### src/rtl/nibble_serializer.sv
// Purpose: buffers 4-bit words in a DEPTH-entry FIFO and sends each one as a frame: start bit, 4 data bits LSB first, stop bit.
// Latency: a word pushed into an empty FIFO is popped on the next edge, and ser_out falls after that edge; each bit lasts DIV cycles.
// Backpressure: in_ready drops while the FIFO is full. Define NIBBLE_SER_PARITY_EN to add an even-parity bit before the stop bit.
module nibble_serializer #(
    parameter int DEPTH = 4,
    parameter int DIV   = 4
) (
    input  logic                         clk,
    input  logic                         rst,
    input  logic [3:0]                   in_data,
    input  logic                         in_valid,
    output logic                         in_ready,
    output logic                         ser_out,
    output logic                         busy,
    output logic                         frame_done,
    output logic [$clog2(DEPTH+1)-1:0]   level
);
    localparam int PW = $clog2(DEPTH);
    localparam int LW = $clog2(DEPTH + 1);
    localparam int CW = (DIV > 1) ? $clog2(DIV) : 1;

`ifdef NIBBLE_SER_PARITY_EN
    typedef enum logic [2:0] {IDLE, START, DATA, PARITY, STOP} state_t;
`else
    typedef enum logic [1:0] {IDLE, START, DATA, STOP} state_t;
`endif

    logic [3:0]    r_mem [DEPTH];
    logic [PW-1:0] r_wr_ptr;
    logic [PW-1:0] r_rd_ptr;
    logic [LW-1:0] r_level;

    state_t        r_state;
    state_t        w_state_nxt;
    logic [CW-1:0] r_cnt;
    logic [CW-1:0] w_cnt_nxt;
    logic [1:0]    r_idx;
    logic [1:0]    w_idx_nxt;
    logic [3:0]    r_shift;
    logic [3:0]    w_shift_nxt;
    logic          r_ser;
    logic          w_ser_nxt;
    logic          r_done;
    logic          w_done_nxt;

    logic          w_push;
    logic          w_pop;
    logic          w_bit_end;

    // Ready comes only from registered occupancy, and is forced low while in reset.
    assign in_ready  = !rst && (r_level != LW'(DEPTH));
    assign w_push    = in_valid && in_ready;
    assign w_bit_end = (r_cnt == CW'(DIV - 1));

    assign ser_out    = r_ser;
    assign busy       = (r_state != IDLE);
    assign frame_done = r_done;
    assign level      = r_level;

    // FIFO storage: written on every accepted word, not reset (contents are invalid until pushed).
    always_ff @(posedge clk) begin
        if (w_push) begin
            r_mem[r_wr_ptr] <= in_data;
        end
    end

    // FIFO pointers and occupancy; pointers wrap naturally because DEPTH is a power of two.
    always_ff @(posedge clk) begin
        if (rst) begin
            r_wr_ptr <= '0;
            r_rd_ptr <= '0;
            r_level  <= '0;
        end else begin
            if (w_push) begin
                r_wr_ptr <= r_wr_ptr + PW'(1);
            end
            if (w_pop) begin
                r_rd_ptr <= r_rd_ptr + PW'(1);
            end
            r_level <= r_level + LW'(w_push) - LW'(w_pop);
        end
    end

    // Frame sequencer: next state, bit timing, line value and pop decisions.
    always_comb begin
        w_state_nxt = r_state;
        w_cnt_nxt   = w_bit_end ? '0 : r_cnt + CW'(1);
        w_idx_nxt   = r_idx;
        w_shift_nxt = r_shift;
        w_ser_nxt   = r_ser;
        w_done_nxt  = 1'b0;
        w_pop       = 1'b0;
        case (r_state)
            IDLE: begin
                w_cnt_nxt = '0;
                if (r_level != '0) begin
                    w_pop       = 1'b1;
                    w_shift_nxt = r_mem[r_rd_ptr];
                    w_state_nxt = START;
                    w_ser_nxt   = 1'b0;
                end
            end
            START: begin
                if (w_bit_end) begin
                    w_state_nxt = DATA;
                    w_idx_nxt   = 2'd0;
                    w_ser_nxt   = r_shift[0];
                end
            end
            DATA: begin
                if (w_bit_end) begin
                    if (r_idx == 2'd3) begin
`ifdef NIBBLE_SER_PARITY_EN
                        w_state_nxt = PARITY;
                        w_ser_nxt   = ^r_shift;
`else
                        w_state_nxt = STOP;
                        w_ser_nxt   = 1'b1;
`endif
                    end else begin
                        w_idx_nxt = r_idx + 2'd1;
                        w_ser_nxt = r_shift[r_idx + 2'd1];
                    end
                end
            end
`ifdef NIBBLE_SER_PARITY_EN
            PARITY: begin
                if (w_bit_end) begin
                    w_state_nxt = STOP;
                    w_ser_nxt   = 1'b1;
                end
            end
`endif
            STOP: begin
                if (w_bit_end) begin
                    w_done_nxt = 1'b1;
                    // Chain straight into the next frame when a word is waiting.
                    if (r_level != '0) begin
                        w_pop       = 1'b1;
                        w_shift_nxt = r_mem[r_rd_ptr];
                        w_state_nxt = START;
                        w_ser_nxt   = 1'b0;
                    end else begin
                        w_state_nxt = IDLE;
                        w_ser_nxt   = 1'b1;
                    end
                end
            end
            default: begin
                w_state_nxt = IDLE;
                w_ser_nxt   = 1'b1;
            end
        endcase
    end

    // Sequencer registers; reset aborts any frame and returns the line to idle-high.
    always_ff @(posedge clk) begin
        if (rst) begin
            r_state <= IDLE;
            r_cnt   <= '0;
            r_idx   <= '0;
            r_shift <= '0;
            r_ser   <= 1'b1;
            r_done  <= 1'b0;
        end else begin
            r_state <= w_state_nxt;
            r_cnt   <= w_cnt_nxt;
            r_idx   <= w_idx_nxt;
            r_shift <= w_shift_nxt;
            r_ser   <= w_ser_nxt;
            r_done  <= w_done_nxt;
        end
    end

endmodule

### config.mk
export PLATFORM = ihp-sg13g2
export DESIGN_NAME = nibble_serializer
export DESIGN_NICKNAME = d
export VERILOG_FILES = /design/src/rtl/nibble_serializer.sv
export SDC_FILE = /design/constraint.sdc
export NUM_CORES = 1
export LEC_CHECK = 0
export BUFFER_PORTS_ARGS = -buffer_cell sg13g2_buf_4
export CELL_PAD_IN_SITES_DETAIL_PLACEMENT = 1
export CELL_PAD_IN_SITES_GLOBAL_PLACEMENT = 1
export CORE_UTILIZATION = 44
export CTS_BUF_LIST = sg13g2_buf_16
export DETAILED_ROUTE_END_ITERATION = 10
export HOLD_SLACK_MARGIN = 0.15
export PLACE_DENSITY = 0.76
export SLEW_MARGIN = 0
export SYNTH_ARGS = -nofsm -noshare
export SYNTH_HDL_FRONTEND = slang
export SYNTH_SLANG_ARGS = --single-unit
### constraint.sdc
create_clock -name clk -period 0.95 [get_ports clk]
set_input_delay 0.1425 -clock clk [delete_from_list [all_inputs] [get_ports clk]]
set_output_delay 0.1425 -clock clk [all_outputs]
set_load 0.005 [all_outputs]
### Yosys cells after proc, flatten, opt, wreduce, memory -nomap -nowiden

Memory sizes are Yosys's and may differ from the RTL's. A register that Yosys moved wholly into a read port is not among the register bits.
Cells that the tools add are included.
Widths: inputs -> output; s select.

* register bits after elaboration: 19
* bits in writable memories: 16
* input port bits: 7
* output and inout bits: 7
* logic and storage cells: 75
* memories kept: 1

* add/sub/neg operators: 6
* order comparisons: 1
* eq/ne operators: 12
* muxes and demuxes: 31
* bitwise gates (word level): 1
* reduce and logical (&&, ||, !) cells: 14

Memories
* r_mem: depth 4, width 4, read ports 1, clocked after Yosys merged registers in 1, write ports 1, RTL line 28 `logic [3:0] r_mem [DEPTH];`

Operator list (number)
* $mux 2: 10
* $mux 1: 13
* $ne 2x2->1 const B: 6
* $add 2x1->2 const B: 4
* $eq 2x2->1 const B: 4
* $mux 4: 2
* $pmux 2 s4: 1
* $pmux 4 s2: 1
* $reduce_and 4->1: 2
* $reduce_bool 2->1: 3
* $reduce_and 5->1: 1
* $pmux 1 s4: 1
* $pmux 2 s2: 1
* $add 3x1->3: 1
* $lt 2x3->1 const B: 1
* $ne 3x3->1 const B: 1
* $reduce_bool 3->1: 1
* $reduce_or 3->1: 1
* $sub 3x1->3: 1
* $bmux 1 s2: 1
* $eq 2x1->1 const B: 1
* $logic_and 1x1->1: 2
* $logic_not 2->1: 1
* $pmux 1 s2: 1
* 4 further kinds: 4

### Logic depth before layout (Yosys ltp)

Gate-level depths: netlist of the first run.

* depth in word-level cells: 6
* gate-level depth with buffers: 7
* gate-level depth less buffers: 5

### Worst setup path before layout of the first run

OpenSTA, ideal clock, no wires.

* path type: reg-to-reg
* from: register r_state[0]
* to: register with a tool-made name
* library setup time: 0.120 ns
* arrival time: 0.846 ns
* required time: 0.830 ns
* path slack: -0.016 ns
* cell stages (with the launch flop): 7
* path buffers: 2
* clock period less this slack: 0.966 ns
* cells stage by stage: dfrbpq_1 > buf_8 > nand4_1 > buf_4 > a21oi_2 > nand2_2 > mux2_1

RTL lines
* start: declaration: RTL line 33 `state_t r_state;`
* start signal: assignment: RTL line 166 `r_state <= w_state_nxt;`

### Final worst setup path of the first run

* from: register r_state[1]
* to: register r_rd_ptr[0]

* word-level cells in the longest chain between the ends: 2
* elaborated cells between the ends (all ways): 3
* classes of those cells: eq/ne: 1; mux: 1; reduce/logical: 1

Ends and longest elaborated chain
* $eq 2x2->1 / $logic_not 2->1 (equally long branches): RTL line 93 `case (r_state)`
* $pmux 1 s2 *: RTL line 93
* end signal: assignment: RTL line 78 `r_rd_ptr <= r_rd_ptr + PW'(1);`
* end: declaration: RTL line 30 `logic [PW-1:0] r_rd_ptr;`

Mark *: on every way between the ends. The rest lies on a longest branch, timed or not.
A chain may end at the register's enable or synchronous reset.

==> results of run 1 <==
## stage by stage
step	instance area, um2	TNS [ps]	instances	util, %	setup WS (ps)
6_report	4640	-2.26	264	63.9	-2.26
2_1_floorplan	3670	0	206	-	2.04
5_1_grt	4640	-502	264	63.9	-70.1
3_5_place_dp	3940	-870	237	54.2	-103
4_1_cts	4510	-3.82	262	62.1	-3.49
3_3_place_gp	3940	-452	237	54.2	-69.7
## final cells by class
class	count	area, um2	area share [%]
timing repair buffer	50	582	12.5
inverter	9	54.4	1.17
sequential	37	1820	39.2
clock inverter	7	38.1	0.821
clock buffer	9	408	8.80
multi-input combinational	115	1470	31.6
tie	37	269	5.79
## repair_timing
| item | in CTS | in global routing |
|---|---|---|
| pin swaps | 4 | 12 |
| setup buffers | 8 | 2 |
| hold endpoints to repair | 2 | 0 |
| resized for setup | 4 | 21 |
| hold buffers | 1 | 0 |
| setup endpoints to repair | 15 | 23 |
| gates cloned | 0 | 0 |
## worst max-delay path: cells and delay by family, from the launching register on
| kind | cells | cell delay (ps) |
|---|---|---|
| buffers and inverters | 2 | 210 |
| flip-flops | 1 | 180 |
| AND/OR/NAND/NOR | 2 | 180 |
| AO/OA/AOI/OAI | 1 | 130 |
| XOR/XNOR | 1 | 120 |
## kinds of logic after synthesis
logic type	Yosys count	synth area share, %
AND/OR/NAND/NOR	63	17.9
flip-flops	37	53.2
AO/OA/AOI/OAI	26	7.45
multiplexers	22	14.1
buffers and inverters	17	5.53
XOR/XNOR	4	1.70
other	1	0.213
## placed cells by master, fill, tap and decap left out, drive strengths merged, types with 7 or more instances in the layout
| master | count |
|---|---|
| nor3 | 11 |
| o21ai | 7 |
| nand2b | 8 |
| nor2 | 10 |
| mux2 | 18 |
| dfrbpq | 37 |
| a21oi | 15 |
| inv | 16 |
| tiehi | 37 |
| nand2 | 11 |
| buf | 58 |
## state kept, by name, indices dropped and copies added, names as in the netlist, named ones only
name / cells
r_mem: 16
r_shift: 4
level: 3
r_cnt: 2
r_idx: 2
r_rd_ptr: 2
r_state: 2
r_wr_ptr: 2
frame_done: 1
ser_out: 1
## worst max-delay path by stage
stage / cells past startpoint / endpoint / slack (ps) / start
final: 6 / r_rd_ptr[0] / -2 / r_state[1]
after global routing: 6 / register / -70 / r_state[1]
after CTS: 6 / r_mem[0][3] / -3 / level[0]
after detailed placement: 5 / r_mem[2][3] / -100 / in_valid
after global placement: 5 / r_mem[2][0] / -70 / in_valid
after floorplan: 4 / r_mem[2][0] / 2 / level[0]
## power breakdown
group,internal (W),switching (W),total (W)
clock,0.00140,0.000553,0.00195
sequential,0.00237,0.0000829,0.00246
combinational,0.000290,0.000198,0.000487
total,0.00406,0.000833,0.00489
## per-layer routing
layer,vias up,global-route usage (%)
Metal1,780,-
Metal2,654,15.7
Metal3,16,8.11
Metal4,0,0.122
Metal5,-,0
==> summary.md, run 1 <==
| Metric | Value |
|---|---|
| Status | `finished with violations` |
| Failing checks | `negative setup slack` |
| Largest net degree at the start of global routing | `9` |
| Overall power | `0.00489 W` |
| FF+latch count, synth | `37` |
| Via-to-Cell Ratio | `about 5.5` |
| WL per Instance | `22.9 um` |
| Final Worst Setup Slack | `-2.26 ps` |
| Total track usage | `5.74%` |
| Worst Hold Path Cells | `2` |
| Hold Startpoint | `in_data[1]` |
| Pins over their fanout limit | `0` |
| Slew @ Worst Pin | `about 210 ps` |
| Worst EP arrival | `990 ps` |
| DR pass1 iterations | `4` |
| Max Cap Violations | `0` |
| Max-slew violations | `0` |
| Unique cell type count in the Yosys netlist | `37` |
| Fin crit share | `100%` |
| Post-DRT Antenna Nets | `0` |
| Slew HR | `91.8%` |
| Most common cell in the netlist | `dfrbpq_1` |
| Post-synth top cells | `dfrbpq_1 (37), mux2_1 (18), a21oi_1 (14), nand2_1 (10), nor2_1 (9)` |
| R2R depth | `6` |
| P_leak | `170 nW` |
| RSZ-0062 raised after global routing | `yes` |
| Crit path required time | `between 900 and 1000 ps` |
| Initial DRC count | `35` |
| Post-DP HPWL | `~4500 um` |
| RR Endpoint | `r_rd_ptr[0]` |
| Layout cell share with drive strength beyond 1 | `23.9%` |
| Power Density | `approximately 1100 mW/mm2` |
| CTS buffer count | `9` |
| Routed length on Metal4 | `~110 um` |
| R2r startpoint | `r_state[1]` |
| Worst VDD drop | `6020 uV` |
| Critical Path Most Common Cell | `buf_1` |
| Hold Crit Class | `primary input to register` |
| Die Y | `between 100 and 150 um` |
| H-tree Lvls | `3` |
| Fin crit period | `952 ps` |
| Final-report setup violation count | `1` |
| Initial antenna violation count | `0` |
| Vias in the first global route | `~1600` |
| Area growth syn-to-layout | `36.1%` |
| Synthesized area | `roughly 0.0034 mm2` |
| IO Count | `14` |
| Largest cells by area after synthesis | `dfrbpq_1 (53%), mux2_1 (9.6%), mux4_1 (4.5%)` |
| CP Cell Sequence | `nand4_1 > buf_1 > a21oi_2 > buf_1 > xnor2_1 > nor2_1` |
| Register area share after synthesis | `between 50 and 60%` |
| Initial Util | `46.9%` |
| WHS | `189 ps` |
| Hold Fails Final Rpt | `0` |
| CP endpoint kind | `register` |
| F_max | `between 1000 and 1500 MHz` |
| Slowest cell on crit path | `dfrbpq_2` |
| Clock sinks | `37` |
| Crit start category | `register` |
| Port Buffers | `13` |
| Syn. warnings | `1` |
| Std cell rows | `22` |
| Die area | `about 0.015 mm2` |
| Crit path largest cell delay | `between 150 and 200 ps` |
| Drt drc | `0` |
| CTS tree | `built` |
| Wl on Metal2 | `3510 um` |
| Die W | `roughly 120 um` |
| Via Count | `approximately 1500` |
| Critical path fanouts, max | `4` |
| Main synth FF type | `dfrbpq_1` |
| GPL Wtd Cong | `between 0.4 and 0.5` |
| Number of diodes | `0` |
| CTS clk-pin slew, worst paths | `roughly 20 ps` |
| Reg2Reg Setup Slack | `-2 ps` |
| Syn avg cell area | `between 20 and 25 um2` |
| Post-Route WL | `6050 um` |
| Clock skew | `roughly 3.7 ps` |
| First-pass GRT wire length | `~9800 um` |
| Metal3 Wirelength | `2440 um` |
| CTS Buffer Depth | `2` |
| Clock latency on the worst-skew pair | `between 150 and 200 ps` |
| Nets@finish | `~270` |
| Total grt overflow | `0` |
| Post-synth top area cell | `dfrbpq_1` |
| Total core area | `between 0.007 and 0.008 mm2` |
| Post-Syn Instances | `170` |
| Critical path class | `register to register` |
| Min-Delay Endpoint | `r_mem[2][1]` |
| Fillers | `453` |
| Tap cells | `0` |
| Root buffer cell | `buf_16` |
| Top sig layer | `Metal4` |
| Yosys top cell area share | `a little over half` |
No activity file was read; power rests on OpenSTA's default activity.
==> inputs of run 2 (changes only) <==
--- a/config.mk
+++ b/config.mk
@@ -5,14 +5,14 @@
 export SDC_FILE = /design/constraint.sdc
 export NUM_CORES = 1
 export LEC_CHECK = 0
-export BUFFER_PORTS_ARGS = -buffer_cell sg13g2_buf_4
 export CELL_PAD_IN_SITES_DETAIL_PLACEMENT = 1
 export CELL_PAD_IN_SITES_GLOBAL_PLACEMENT = 1
-export CORE_UTILIZATION = 44
+export CORE_UTILIZATION = 35
 export CTS_BUF_LIST = sg13g2_buf_16
 export DETAILED_ROUTE_END_ITERATION = 10
+export DONT_BUFFER_PORTS = 1
 export HOLD_SLACK_MARGIN = 0.15
-export PLACE_DENSITY = 0.76
+export PLACE_DENSITY = 0.61
 export SLEW_MARGIN = 0
 export SYNTH_ARGS = -nofsm -noshare
 export SYNTH_HDL_FRONTEND = slang
==> summary.md, run 2 (synthesized netlist as in run 1, its figures left out) <==
| Metric | Value |
|---|---|
| Initial Util | `between 30% and 40%` |
| Setup TNS | `-27.9 ps` |
| Fin crit period | `around 960 ps` |
| Critical path fanouts, max | `5` |
| RR Endpoint | `r_rd_ptr[1]` |
| Final std cells w/o fill | `257` |
| Worst EP arrival | `1000 ps` |
| Std cell rows | `25` |
| R2R depth | `7` |
| Total core area | `0.00930 mm2` |
| WP buf/inv | `3` |
| Max-slew violations | `0` |
| IO Count | `14` |
| Failing checks | `negative setup slack` |
| Drt drc | `0` |
| Layout cell share with drive strength beyond 1 | `19.5%` |
| Total grt overflow | `0` |
| Fillers | `between 600 and 700` |
| Critical path class | `register to register` |
| Delay-heaviest family, CP | `buffers and inverters` |
| Hold Fails Final Rpt | `0` |
| Worst VDD drop | `approximately 10000 uV` |
| P_leak | `between 300 and 400 nW` |
| Clock sinks | `37` |
| Slowest cell on crit path | `dfrbpq_2` |
| Status | `finished with violations` |
| Slew @ Worst Pin | `approximately 230 ps` |
| RSZ-0062 raised after global routing | `yes` |
| F_max | `1040 MHz` |
| Die area | `about 0.018 mm2` |
| Crit path required time | `~1000 ps` |
| Largest register FFs | `16` |
| Number of diodes | `0` |
| First-pass GRT wire length | `about 10000 um` |
| Register area | `approximately 0.0018 mm2` |
| Hold Crit Class | `primary input to register` |
| Initial DRC count | `between 80 and 90` |
| Multi-input gate area in the final layout | `0.00145 mm2` |
| Largest net degree at the start of global routing | `18` |
| Via Count | `about 1400` |
| Die W | `134 um` |
| Hold Startpoint | `rst` |
| WL per Instance | `between 20 and 30 um` |
| Via-to-Cell Ratio | `about 5.6` |
| Post-DRT Antenna Nets | `0` |
| Clock latency on the worst-skew pair | `between 150 and 200 ps` |
| Total track usage | `5.20%` |
| CTS tree | `built` |
| H-tree Lvls | `3` |
| Crit path largest cell delay | `180 ps` |
| Largest Register | `r_mem` |
| Clock skew | `slightly below 5 ps` |
| Commonest non-fill, non-tap cell in the layout | `tiehi` |
| Worst Hold Path Cells | `2` |
| Root buffer cell | `buf_16` |
| CTS clk-pin slew, worst paths | `roughly 20 ps` |
| Nets@finish | `between 200 and 300` |
| Pins over their fanout limit | `0` |
| Post-Place Cells | `219` |
| Max Cap Violations | `0` |
| Final Worst Setup Slack | `-14.4 ps` |
| DR pass1 iterations | `4` |
| Area growth syn-to-layout | `32.8%` |
| Die Y | `about 130 um` |
| Power Density | `around 1100 mW/mm2` |
| R2r startpoint | `r_state[0]` |
| Slew HR | `between 90 and 100%` |
| Most frequent cells in the layout | `tiehi (37), dfrbpq_1 (34), mux2_1 (18)` |
| Initial antenna violation count | `0` |
| Final-report setup violation count | `2` |
| DP Worst Slack | `-119 ps` |
| GPL Wtd Cong | `~0.45` |
| CTS buffer count | `9` |
| Post-Route WL | `approximately 6400 um` |
| CP Cell Sequence | `buf_1 > nor2_2 > inv_4 > a21oi_2 > buf_2 > nand2_2 > mux2_1` |
| Post-DP HPWL | `roughly 4300 um` |
| Vias in the first global route | `1513` |
| CTS Buffer Depth | `2` |
| Tap cells | `0` |
| Crit start category | `register` |
| Port Buffers | `0` |
| Fin crit share | `102%` |
| CP endpoint kind | `register` |
| Reg2Reg Setup Slack | `-10 ps` |
==> run 2: report_power, final <==
| part | internal [W] | switching, W |
|---|---|---|
| Clock | 0.00140 | 0.000530 |
| Sequential | 0.00237 | 0.0000840 |
| Combinational | 0.000268 | 0.000184 |
==> run 2: through the flow <==
step           util [%]  total power (W)  cell area [um2]  hold WS (ps)
2_1_floorplan         -          0.00277             3670           263
3_3_place_gp       40.0          0.00283             3720           208
3_5_place_dp       40.0          0.00285             3720           210
4_1_cts            47.5          0.00485             4410           163
5_1_grt            48.7          0.00501             4530           179
6_report           48.7          0.00483             4530           167
==> run 2: worst max-delay path by stage <==
stage	start	slack, ps	cells after the start	end
3_5_place_dp	level[0]	-120	4	r_mem[2][3]
2_1_floorplan	level[0]	2	4	r_mem[2][0]
3_3_place_gp	level[0]	-90	4	r_mem[2][1]
4_1_cts	r_state[1]	-20	6	register
6_report	r_state[0]	-10	7	r_rd_ptr[1]
5_1_grt	r_state[0]	-120	7	r_rd_ptr[1]
==> run 2: layout make-up <==
class / count / share of cell area [%]
Timing Repair Buffer: 43 / 10.9
Sequential cell: 37 / 40.2
Multi-Input combinational cell: 115 / 31.9
Inverter: 9 / 1.20
Clock inverter: 7 / 0.842
Tie cell: 37 / 5.93
Clock buffer: 9 / 9.02
==> run 2: timing repair <==
item                                    CTS  global route
hold buffers                              7             0
setup buffers                             9             4
pin swaps                                 9            11
endpoints found under the hold margin    35             0
endpoints found under the setup margin   24            31
gates resized for setup                   2            20
==> run 2: routing by layer <==
metal | wire length (um) | GRT usage [%] | vias up
Metal5 | 0 | 0 | -
Metal2 | 3940 | 14.7 | 662
Metal3 | 2440 | 7.07 | 10
Metal4 | 52 | 0 | 0
Metal1 | - | - | 762
==> inputs of run 3 (changes only) <==
--- a/config.mk
+++ b/config.mk
@@ -7,12 +7,12 @@
 export LEC_CHECK = 0
 export CELL_PAD_IN_SITES_DETAIL_PLACEMENT = 1
 export CELL_PAD_IN_SITES_GLOBAL_PLACEMENT = 1
-export CORE_UTILIZATION = 35
+export CORE_UTILIZATION = 46
 export CTS_BUF_LIST = sg13g2_buf_16
 export DETAILED_ROUTE_END_ITERATION = 10
 export DONT_BUFFER_PORTS = 1
 export HOLD_SLACK_MARGIN = 0.15
-export PLACE_DENSITY = 0.61
+export PLACE_DENSITY = 0.76
 export SLEW_MARGIN = 0
 export SYNTH_ARGS = -nofsm -noshare
 export SYNTH_HDL_FRONTEND = slang
==> summary.md, run 3 (synthesized netlist as in run 1, its figures left out) <==
| Metric | Value |
|---|---|
| Largest register FFs | `16` |
| Post-DRT Antenna Nets | `0` |
| Most frequent cells in the layout | `tiehi (37), dfrbpq_1 (31), mux2_1 (18)` |
| Slew HR | `between 90 and 100%` |
| WHS | `~160 ps` |
| CP endpoint kind | `register` |
| Nets@finish | `260` |
| Post-Route WL | `between 7000 and 8000 um` |
| Largest net degree at the start of global routing | `17` |
| Critical path fanouts, max | `5` |
| Slew @ Worst Pin | `between 150 and 200 ps` |
| Clock sinks | `37` |
| Fin crit share | `103%` |
| Commonest non-fill, non-tap cell in the layout | `tiehi` |
| IO Count | `14` |
| WL per Instance | `~28 um` |
| H-tree Lvls | `3` |
| Port Buffers | `0` |
| Initial antenna violation count | `0` |
| Std cell rows | `22` |
| Tap cells | `0` |
| Reg2Reg Setup Slack | `-30 ps` |
| GPL Wtd Cong | `~0.46` |
| Clock skew | `between 3 and 4 ps` |
| Critical path class | `register to register` |
| Routed length on Metal4 | `between 100 and 150 um` |
| Via-to-Cell Ratio | `about 5.7` |
| CTS Buffer Depth | `2` |
| Clock latency on the worst-skew pair | `~160 ps` |
| Part of the power in registers | `approximately half` |
| Total track usage | `around 7%` |
| Total core area | `0.00711 mm2` |
| Crit path required time | `a little under 1000 ps` |
| Net Switching | `around 0.00084 W` |
| Max Cap Violations | `0` |
| Max-slew violations | `0` |
| Power Density | `approximately 1100 mW/mm2` |
| Int Pwr | `0.00404 W` |
| Vias in the first global route | `1523` |
| CTS tree | `built` |
| Crit start category | `register` |
| Slowest cell on crit path | `dfrbpq_2` |
| Wl on Metal2 | `4240 um` |
| Die W | `approximately 120 um` |
| Final-report setup violation count | `12` |
| CTS buffer count | `9` |
| Hold Crit Class | `primary input to register` |
| F_max | `between 1000 and 1500 MHz` |
| Overall power | `about 0.0049 W` |
| Metal3 Wirelength | `between 2000 and 3000 um` |
| Clk pwr share | `around 40%` |
| Layout cell share with drive strength beyond 1 | `a little under a quarter` |
| Combinational power share | `~10%` |
| Status | `finished with violations` |
| First-pass GRT wire length | `roughly 11000 um` |
| Largest Register | `r_mem` |
| Hold Fails Final Rpt | `0` |
| Die Y | `between 100 and 150 um` |
| Drt drc | `0` |
| CTS clk-pin slew, worst paths | `around 20 ps` |
| DP Worst Slack | `-65.8 ps` |
| Initial Util | `a little under half` |
| Number of diodes | `0` |
| Switching Share | `roughly 17%` |
| CP Cell Sequence | `nand4_1 > buf_2 > a21oi_2 > buf_2 > nand2b_1 > a21oi_2` |
| Initial DRC count | `between 50 and 60` |
| Pins over their fanout limit | `0` |
| Die area | `approximately 0.015 mm2` |
| Area growth syn-to-layout | `34.9%` |
| Post-DP HPWL | `around 4300 um` |
| Via Count | `~1500` |
| Total grt overflow | `0` |
| P_leak | `161 nW` |
| RSZ-0062 raised after global routing | `yes` |
| Crit path largest cell delay | `180 ps` |
| Fin crit period | `approximately 980 ps` |
| DR pass1 iterations | `4` |
| Worst VDD drop | `about 12000 uV` |
| Worst EP arrival | `just over 1000 ps` |
| Root buffer cell | `buf_16` |
| Final Worst Setup Slack | `-28.0 ps` |
| Failing checks | `negative setup slack` |
[run 3: cell count changes in the layout (fill, tap and decap cells not counted), sizes merged]
| cell | before | now |
|---|---|---|
| inv | 16 | 15 |
| dlygate4sd3 | 6 | 7 |
[run 3: timing repair]
action / in CTS / in global routing
setup endpoints to repair: 20 / 35
resized for setup: 8 / 30
pin swaps: 6 / 10
hold buffers: 7 / 2
gates cloned: 0 / 0
hold endpoints to repair: 35 / 5
setup buffers: 7 / 4
[run 3: path summary, 6_finish.rpt]
| check | startpoint | end | cells after the start |
|---|---|---|---|
| max | r_cnt[1] | r_shift[3] | 6 |
| min | rst | r_rd_ptr[1] | 2 |
| max reg2reg | r_cnt[1] | r_shift[3] | 6 |
| min reg2reg | r_shift[0] | r_shift[0] | 2 |
[run 3: cell type report]
cell class	instances	area (um2)
fill	442	2510
inverter	9	54.4
timing repair buffer	44	528
tie	37	269
sequential	37	1820
clock buffer	9	408
clock inverter	6	32.7
multi-input combinational	115	1480
[run 3: critical path, delay by kind of cell (launching register included)]
kind / cells / cell delay (ps)
flip-flops: 1 / 180
AND/OR/NAND/NOR: 2 / 200
AO/OA/AOI/OAI: 2 / 210
buffers and inverters: 2 / 260
[run 3: per-layer routing]
layer,global-route usage [%],part of all wire [%],vias to the layer above
Metal1,-,-,767
Metal2,19.4,59,679
Metal3,9.31,39,30
Metal4,0,1.7,0
Metal5,0,0,-
[run 3: metrics by stage]
| step | TNS, ps | utilization, % | instance area [um2] | std cells |
|---|---|---|---|---|
| after global routing | -1140 | 64.7 | 4600 | 257 |
| after floorplan | 0 | - | 3670 | 206 |
| final | -214 | 64.7 | 4600 | 257 |
| after CTS | -6.65 | 62.0 | 4400 | 250 |
| after global placement | -80.4 | 52.6 | 3740 | 221 |
| after detailed placement | -417 | 52.6 | 3740 | 221 |
[run 3: power by group through the flow]
stage / combinational, W / sequential (W) / clock, W
final: 0.000478 / 0.00247 / 0.00193
after global placement: 0.000361 / 0.00247 / 0
after floorplan: 0.000326 / 0.00244 / 0
after global routing: 0.000517 / 0.00248 / 0.00203
after detailed placement: 0.000376 / 0.00247 / 0
after CTS: 0.000421 / 0.00246 / 0.00196
